==> src/rtl/cfg_bus_pkg.sv <==
// Shared types and constants for the configuration register bus master.
package cfg_bus_pkg;

    localparam int unsigned CFG_ADDR_W      = 14;
    localparam int unsigned CFG_DATA_W      = 32;
    localparam int unsigned CFG_TIMEOUT_CYC = 255;
    localparam logic [31:0] CFG_ERR_DATA    = 32'hDEAD_DEAD;

    typedef enum logic [2:0] {
        IDLE    = 3'd0,
        WR      = 3'd1,
        RD      = 3'd2,
        RD_WAIT = 3'd3,
        RSP     = 3'd4
    } cfg_state_t;

endpackage

==> src/rtl/cfg_bus_timeout_cnt.sv <==
// Per-access cycle counter; expired flags the last cycle an access may occupy the bus.
module cfg_bus_timeout_cnt
    import cfg_bus_pkg::*;
#(
    parameter int unsigned TIMEOUT_CYC = CFG_TIMEOUT_CYC
) (
    input  logic clk,
    input  logic rst_n,
    input  logic clear,
    input  logic enable,
    output logic expired
);

    localparam int unsigned CNT_W = (TIMEOUT_CYC + 1 > 256) ? $clog2(TIMEOUT_CYC + 1) : 8;

    logic [CNT_W-1:0] count;

    // Saturates so a long RD_WAIT tail can never wrap back below the limit.
    always_ff @(posedge clk) begin
        if (!rst_n || clear) begin
            count <= '0;
        end else if (enable && (count != {CNT_W{1'b1}})) begin
            count <= count + 1'b1;
        end
    end

    assign expired = enable && (count >= CNT_W'(TIMEOUT_CYC - 1));

endmodule

==> src/rtl/cfg_bus_master.sv <==
// Single-outstanding initiator for the config register bus.
// Optional access timeout enabled by defining CFG_BUS_MASTER_TIMEOUT_EN.
module cfg_bus_master
    import cfg_bus_pkg::*;
#(
    parameter int unsigned ADDR_W      = CFG_ADDR_W,
    parameter int unsigned DATA_W      = CFG_DATA_W,
    parameter int unsigned TIMEOUT_CYC = CFG_TIMEOUT_CYC
) (
    input  logic              clk,
    input  logic              rst_n,
    input  logic              cmd_valid,
    output logic              cmd_ready,
    input  logic              cmd_write,
    input  logic [ADDR_W-1:0] cmd_addr,
    input  logic [3:0]        cmd_be,
    input  logic [DATA_W-1:0] cmd_wdata,
    output logic              rsp_valid,
    input  logic              rsp_ready,
    output logic [DATA_W-1:0] rsp_rdata,
    output logic              rsp_err,
    output logic              reg_wr_en,
    output logic              reg_rd_en,
    output logic [3:0]        reg_byte_enable,
    output logic [ADDR_W-1:0] reg_addr,
    output logic [DATA_W-1:0] reg_wr_data,
    input  logic [DATA_W-1:0] reg_rd_data,
    input  logic              reg_rd_data_vld,
    input  logic              reg_wait_request
);

    cfg_state_t state;
    logic       expired;
    logic       err_q;

    assign cmd_ready = (state == IDLE) && rst_n;
    assign rsp_err   = err_q;

`ifdef CFG_BUS_MASTER_TIMEOUT_EN
    logic cnt_clear;
    logic cnt_enable;

    assign cnt_clear  = cmd_valid && cmd_ready && !(cmd_write && (cmd_be == 4'h0));
    assign cnt_enable = (state == WR) || (state == RD) || (state == RD_WAIT);

    cfg_bus_timeout_cnt #(
        .TIMEOUT_CYC (TIMEOUT_CYC)
    ) u_timeout_cnt (
        .clk     (clk),
        .rst_n   (rst_n),
        .clear   (cnt_clear),
        .enable  (cnt_enable),
        .expired (expired)
    );
`else
    assign expired = 1'b0;
`endif

    // A normal accept or data return always wins over a timeout in the same cycle.
    always_ff @(posedge clk) begin
        if (!rst_n) begin
            state           <= IDLE;
            reg_wr_en       <= 1'b0;
            reg_rd_en       <= 1'b0;
            reg_byte_enable <= 4'h0;
            reg_addr        <= '0;
            reg_wr_data     <= '0;
            rsp_valid       <= 1'b0;
            rsp_rdata       <= '0;
            err_q           <= 1'b0;
        end else begin
            case (state)
                IDLE: begin
                    if (cmd_valid) begin
                        rsp_rdata <= '0;
                        err_q     <= 1'b0;
                        if (cmd_write && (cmd_be == 4'h0)) begin
                            rsp_valid <= 1'b1;
                            state     <= RSP;
                        end else if (cmd_write) begin
                            reg_addr        <= cmd_addr;
                            reg_wr_data     <= cmd_wdata;
                            reg_byte_enable <= cmd_be;
                            reg_wr_en       <= 1'b1;
                            state           <= WR;
                        end else begin
                            reg_addr        <= cmd_addr;
                            reg_wr_data     <= '0;
                            reg_byte_enable <= 4'hF;
                            reg_rd_en       <= 1'b1;
                            state           <= RD;
                        end
                    end
                end
                WR: begin
                    if (!reg_wait_request) begin
                        reg_wr_en <= 1'b0;
                        rsp_valid <= 1'b1;
                        state     <= RSP;
                    end else if (expired) begin
                        reg_wr_en <= 1'b0;
                        rsp_valid <= 1'b1;
                        err_q     <= 1'b1;
                        state     <= RSP;
                    end
                end
                RD: begin
                    if (!reg_wait_request) begin
                        reg_rd_en <= 1'b0;
                        state     <= RD_WAIT;
                    end else if (expired) begin
                        reg_rd_en <= 1'b0;
                        rsp_rdata <= DATA_W'(CFG_ERR_DATA);
                        rsp_valid <= 1'b1;
                        err_q     <= 1'b1;
                        state     <= RSP;
                    end
                end
                RD_WAIT: begin
                    if (reg_rd_data_vld) begin
                        rsp_rdata <= reg_rd_data;
                        rsp_valid <= 1'b1;
                        state     <= RSP;
                    end else if (expired) begin
                        rsp_rdata <= DATA_W'(CFG_ERR_DATA);
                        rsp_valid <= 1'b1;
                        err_q     <= 1'b1;
                        state     <= RSP;
                    end
                end
                RSP: begin
                    if (rsp_ready) begin
                        rsp_valid <= 1'b0;
                        state     <= IDLE;
                    end
                end
                default: state <= IDLE;
            endcase
        end
    end

endmodule

==> config.mk <==
export PLATFORM = asap7
export DESIGN_NAME = cfg_bus_master
export DESIGN_NICKNAME = d
export VERILOG_FILES = /design/src/rtl/cfg_bus_pkg.sv /design/src/rtl/cfg_bus_timeout_cnt.sv /design/src/rtl/cfg_bus_master.sv
export SDC_FILE = /design/constraint.sdc
export NUM_CORES = 1
export LEC_CHECK = 0
export BUFFER_PORTS_ARGS = -buffer_cell BUFx3_ASAP7_75t_R
export CAP_MARGIN = 10
export CORE_MARGIN = 1
export CORE_UTILIZATION = 40
export CORNER = TC
export CTS_CLUSTER_SIZE = 24
export DETAILED_ROUTE_END_ITERATION = 8
export MAX_ROUTING_LAYER = M5
export PLACE_DENSITY = 0.66
export SETUP_SLACK_MARGIN = 50.0
export SYNTH_ARGS = -nofsm -noshare
export SYNTH_HDL_FRONTEND = slang
export SYNTH_SLANG_ARGS = --single-unit
export TNS_END_PERCENT = 20
==> constraint.sdc <==
# times in ps, capacitances in fF
create_clock -name clk -period 538 [get_ports clk]
set_input_delay 107.6 -clock clk [delete_from_list [all_inputs] [get_ports clk]]
set_output_delay 107.6 -clock clk [all_outputs]
set_load 1 [all_outputs]
==> impl_results.md, run 1 <==
- Worst setup margin: approximately 170 ps
- Commonest cells in the netlist: 90 x INVx1, 88 x DFFHQNx1, 70 x AND3x1, 65 x OA21x2, 38 x AND2x2
- Synth Cell Area: between 50 and 60 um^2
- ANT cells: 0
- CTS tree: done
- CP endpoint kind: primary output
- Design Area, Final: approximately 76 um^2
- Worst hold slack: between 70 and 80 ps
- DIE AREA: between 200 and 250 um^2
- Sink Count: 88
- First-pass GRT wire length: 2110 um
- Syn avg cell area: 0.122 um^2
- Hold path cells: 2
- Leak pwr: between 0.07 and 0.08 uW
- Period minus WS final: 373 ps
- M4 wire len: 164 um
- Vias in the first global route: 4465
- Critical Path Slowest Stage Cell: DFFHQNx1
- Sequential element share of the synthesized area: 43.4%
- Synthesis Warnings: 1
- Clock root cell: BUFx4
- Setup bufs post-CTS: 0
- Reg2Reg Depth: 6
- Tcrit/Tclk final: ~69%
- PostCTS Resize Cnt: 0
- Vias post-DR: 4537
- Core area: around 140 um^2
- Worst-skew pair later-pin latency: 64 ps
- Starting Density: roughly 41%
- Max Slew Vio Count: 0
- Status: finished, final reports clean
- Hold-fix buffers, CTS: 0
- Pwr Total: roughly 700 uW
- Ratio of cells with drive above 1 in the final layout: a little over half
- Largest net degree at the start of global routing: 89
- Worst EP required: 430 ps
- Worst Setup Path Type: register to primary output
- Gate Count Post-Synth: slightly below 500
- GP Congestion: roughly 0.6
- Row count: 44
- Slew of the pin with the lowest slew margin: 232 ps
- Max-cap violation count: 0
- Via/cell ratio: about 6.2
- Predominant post-synthesis flop cell: DFFHQNx1
- CTS Buffer Depth: 2
- RSZ-0062 raised after global routing: no
- CP startpoint kind: register
- Die Y: 14.2 um
- Largest cells by area after synthesis: DFFHQNx1 43%, OA21x2 11%, AND3x1 10%
- Max Clock Freq: between 2 and 3 GHz
- WL per Instance: about 1.9 um
- Max Clock Skew: roughly 3.2 ps
- CP Cell Sequence: AND3x1, AND2x2, BUFx3
- Worst flop-to-flop path startpoint: state[0]
- GRT Total Usage: a little over a tenth
- Hold Crit Start: cmd_addr[4]
- Fin. Hold Viols: 0
- TritonCTS Buffers: 9
- M2 wire length: around 540 um
- Syn-to-layout area delta: 27.7%
- Dpl cell area: around 74 um^2
- Power density cells: ~9100 nW/um^2
- Setup TNS: 0 ps
- Hold Path Class: input pin to register
- Share of the synthesized area in the top cell type: between 40% and 50%
- Residual DRC count: 0
- FF-to-FF End: rsp_rdata[4]
- DR iter-0 viols: 96
- Slew HR: between 20 and 30%
- PortBufs: between 150 and 200
- ANT nets after route: 0
- I/O Pins: around 180
- Setup WS pre-CTS: ~150 ps
- Die X: 14.2 um
- Clock slew at reported path FFs: ~28 ps
- Async SR Flop Fraction: 0%
- VDD IR max: slightly below 3 mV
- Synth cell types: 28
- Flops & latches, synth: about 90
- M3 WL post-DR: approximately 560 um
- Hold Path End: reg_addr[4]
- # H-tree levels: 3
- DR pass1 iterations: 4
- Most common cell in the netlist: INVx1
- Post-synth top area cell: DFFHQNx1
- Global route overflow: 0
- Worst EP arrival: between 200 and 300 ps
- Final nets: 725
- Net Count, Synth: approximately 580
- Worst path max stage delay: roughly 95 ps
- WL final: about 1400 um
- Final HPWL DP: 974 um
- Worst Path Max Fanout: 13
- Reg2reg setup slack: ~170 ps
- Final setup viols: 0
[layout by cell type (no fill, tap or decap)]
cell and instances:
AND3x2 1, NAND2x1 3, OA21x2 65, OAI21x1 2, INVx1 90, OR3x2 1, INVx3 1, TIELOx1 1
BUFx10 2, INVx4 1, BUFx4 9, NOR2x1 32, AND4x1 4, BUFx6f 1, AOI21x1 3, OA211x2 22
OA22x2 1, BUFx4f 1, AND2x2 38, BUFx3 176, INVx6 2, DFFHQNx1 88, AOI211x1 2, NAND3x2 1
OR5x2 1, AO32x1 2, OR3x1 5, INVx5 1, OR2x2 13, OR4x1 2, AND3x1 70
[routing by layer]
layer  part of all wire, %  global-route usage (%)
M7                       0                       -
M6                       0                       -
M5                     7.0                    4.43
M4                      12                    4.19
M3                      41                    14.3
M2                      40                    18.3
[area by class of cell]
class                   count  area, um^2
clock buffers              12        1.44
clock inverters             4       0.408
fillers                   787        68.2
inverters                  91        4.02
multi-input cells         268        25.8
flip-flops and latches     88        25.7
well taps                  88        2.57
tie cells                   1      0.0437
repair buffers            177        15.5
[worst max-delay path: cells and delay by family (launching register included)]
kind | cells | cell delay [ps]
flops | 1 | 95
simple gates | 2 | 86
buf+inv | 1 | 18
[kinds of logic (layout without fill, tap and decap cells)]
group	count (synthesis)	count (layout)	share of synthesized area, %
compound gates	97	97	17.8
simple gates	171	171	25.9
other cells	1	1	0.0740
flops	88	88	43.4
buf+inv	129	284	12.8
[stage by stage]
stage               util (%)  cells
global route            52.6    729
CTS                     52.6    729
finish                  52.6    729
global placement        51.3    713
floorplan                  -    486
detailed placement      51.3    713
[flip-flops by register name, summed over array words and instances (netlist names)]
| name | count |
|---|---|
| reg_addr | 14 |
| reg_byte_enable | 4 |
| reg_rd_en | 1 |
| reg_wr_data | 32 |
| reg_wr_en | 1 |
| rsp_rdata | 32 |
| rsp_valid | 1 |
| state | 3 |
[power breakdown]
group / internal [uW] / switching, uW
logic: 143 / 140
registers: 260 / 22.2
clock network: 53.7 / 70.4
[how the worst max path moves through the flow]
stage | slack [ps] | cells after the start | to | startpoint
6_report | 165 | 3 | cmd_ready | state[0]
5_1_grt | 154 | 3 | cmd_ready | state[0]
4_1_cts | 163 | 3 | cmd_ready | state[0]
3_5_place_dp | 146 | 6 | reg_wr_data[31] | cmd_write
3_3_place_gp | 148 | 6 | reg_wr_data[31] | cmd_write
2_1_floorplan | 217 | 7 | reg_addr[3] | cmd_write
Note: power is estimated with default switching activity, not from simulation.
==> inputs of run 2 (changes only) <==
==> constraint.sdc (replaced) <==
# times in ps, capacitances in fF
create_clock -name clk -period 373 [get_ports clk]
set_input_delay 74.6 -clock clk [delete_from_list [all_inputs] [get_ports clk]]
set_output_delay 74.6 -clock clk [all_outputs]
set_load 1 [all_outputs]
==> run 2 against run 1 <==
First-iteration DRC count fell by 3.1%; via count increased by 0.62%; final area increased by 1.3%; register-to-register slack got worse by 110 ps; critical path type unchanged; total power rose by 48%; sequential power increased by 43%; wire length is 1.7% higher; combinational power rose by 50%; clock skew rose by 0.54 ps; critical endpoint unchanged.
==> impl_results.md, run 2 (synthesized netlist as in run 1, its figures left out) <==
- Global route overflow: 0
- Hold Path Class: input pin to register
- Vias post-DR: 4565
- Slew HR: a little over three fifths
- M2 wire length: between 500 and 600 um
- Reg2Reg Depth: 6
- Max Slew Vio Count: 0
- Most frequent cells in the layout: 180 x BUFx3, 90 x INVx1, 87 x DFFHQNx1
- Setup crit start: state[1]
- CP startpoint kind: register
- Worst hold slack: roughly 37 ps
- ANT nets after route: 0
- DR iter-0 viols: between 90 and 100
- Hold path cells: 2
- Setup TNS: 0 ps
- Die X: between 10 and 15 um
- Die Y: about 14 um
- Largest net degree at the start of global routing: 57
- ANT cells: 0
- Vias in the first global route: 4469
- VDD IR max: about 3.2 mV
- Max Clock Skew: between 3 and 4 ps
- Max Clock Freq: 3.15 GHz
- DR pass1 iterations: 4
- Clock root cell: BUFx4
- Power density cells: roughly 13000 nW/um^2
- Worst flop-to-flop path startpoint: state[1]
- CP endpoint kind: primary output
- TritonCTS Buffers: 9
- Worst EP required: 298 ps
- Status: finished, final reports clean
- Core area: 144 um^2
- GP Congestion: ~0.61
- Setup bufs post-CTS: 0
- I/O Pins: 176
- Ratio of cells with drive above 1 in the final layout: between 50% and 60%
- FF-to-FF End: rsp_rdata[15]
- Row count: 44
- Sink Count: 88
- Final nets: 731
- CTS Buffer Depth: 2
- CP endpoint: cmd_ready
- Final setup viols: 0
- DIE AREA: 200 um^2
- RSZ-0062 raised after global routing: yes
- Residual DRC count: 0
- Top flop regs: reg_wr_data (32), rsp_rdata (32), reg_addr (14)
- Worst Setup Path Type: register to primary output
- GRT Total Usage: 11.1%
- Tcrit/Tclk final: between 80% and 90%
- Via/cell ratio: ~6.2
- Post-layout util: about 53%
- M4 wire len: ~180 um
- Max-cap violation count: 0
- Period minus WS final: roughly 320 ps
- Worst EP arrival: roughly 240 ps
- First-pass GRT wire length: between 2000 and 2500 um
- Leak pwr: ~0.08 uW
- PortBufs: between 150 and 200
- Final HPWL DP: slightly above 1000 um
- WL per Instance: 1.87 um
- WL final: around 1400 um
- Fin. Hold Viols: 0
- Reg2reg setup slack: between 50 and 60 ps
- Worst Path Max Fanout: 9
- Slew of the pin with the lowest slew margin: 117 ps
- Worst-skew pair later-pin latency: roughly 64 ps
- Starting Density: 41.1%
- Commonest non-fill, non-tap cell in the layout: BUFx3
- M3 WL post-DR: roughly 570 um
- Clock slew at reported path FFs: between 20 and 30 ps
- Syn-to-layout area delta: 29.4%
- CTS tree: done
- # H-tree levels: 3
==> run 2: changes by cell type in the layout (fill, tap and decap cells not counted) <==
cell,before,now
BUFx3,176,180
BUFx6f,1,3
AND3x2,1,0
AND3x4,0,1
BUFx10,2,1
BUFx2,0,1
BUFx24,0,1
BUFx4f,1,2
DFFHQNx1,88,87
DFFHQNx2,0,1
INVx5,1,0
INVx6,2,1
==> run 2: through the flow <==
stage          setup slack (ps)  cell area (um^2)  std cells  power, uW
6_report                   55.9              76.5        735       1020
5_1_grt                    45.4              76.5        735       1060
4_1_cts                    55.7              76.4        735       1030
3_5_place_dp               46.3              74.3        719        842
3_3_place_gp               47.6              74.3        719        839
2_1_floorplan              84.8              59.1        486        741
==> run 2: per-layer routing <==
layer / up-vias / GRT usage (%) / share of wire [%]
M7: - / - / 0
M6: 0 / - / 0
M5: 0 / 3.78 / 5.7
M4: 101 / 4.57 / 13
M3: 292 / 14.4 / 42
M2: 2312 / 19.4 / 40
M1: 1860 / - / -
==> run 2: critical path: stages (launching register included) <==
cell,delay [ps]
DFFHQNx2,78
AND3x1,50
AND2x2,30
BUFx3,18
==> run 2: layout make-up <==
type                       instances  area, um^2
sequential                        88        25.7
inverter                          91        4.02
multi-input combinational        268        25.9
tap                               88        2.57
clock inverter                     2       0.190
tie                                1      0.0437
timing repair buffer             183        16.2
fill                             803        67.2
clock buffer                      14        1.87
==> run 2: how the worst min path moves through the flow <==
stage / from / endpoint / slack (ps)
floorplan: rsp_rdata[10] / rsp_rdata[10] / 74
global placement: reg_byte_enable[2] / reg_byte_enable[2] / 76
detailed placement: reg_byte_enable[1] / reg_byte_enable[1] / 76
CTS: cmd_addr[4] / reg_addr[4] / 35
global route: cmd_addr[4] / reg_addr[4] / 32
finish: cmd_addr[4] / reg_addr[4] / 37
==> run 2: power breakdown <==
group | internal, uW | switching, uW | total, uW | leakage [uW]
Clock | 96.6 | 96.6 | 193 | 0.00267
Sequential | 375 | 29.0 | 404 | 0.0196
Combinational | 216 | 209 | 424 | 0.0576
==> run 2: what timing repair did <==
item                       4_1_cts  5_1_grt
setup endpoints to repair        1       32
gates resized for setup          1        1
hold buffers                     0        0
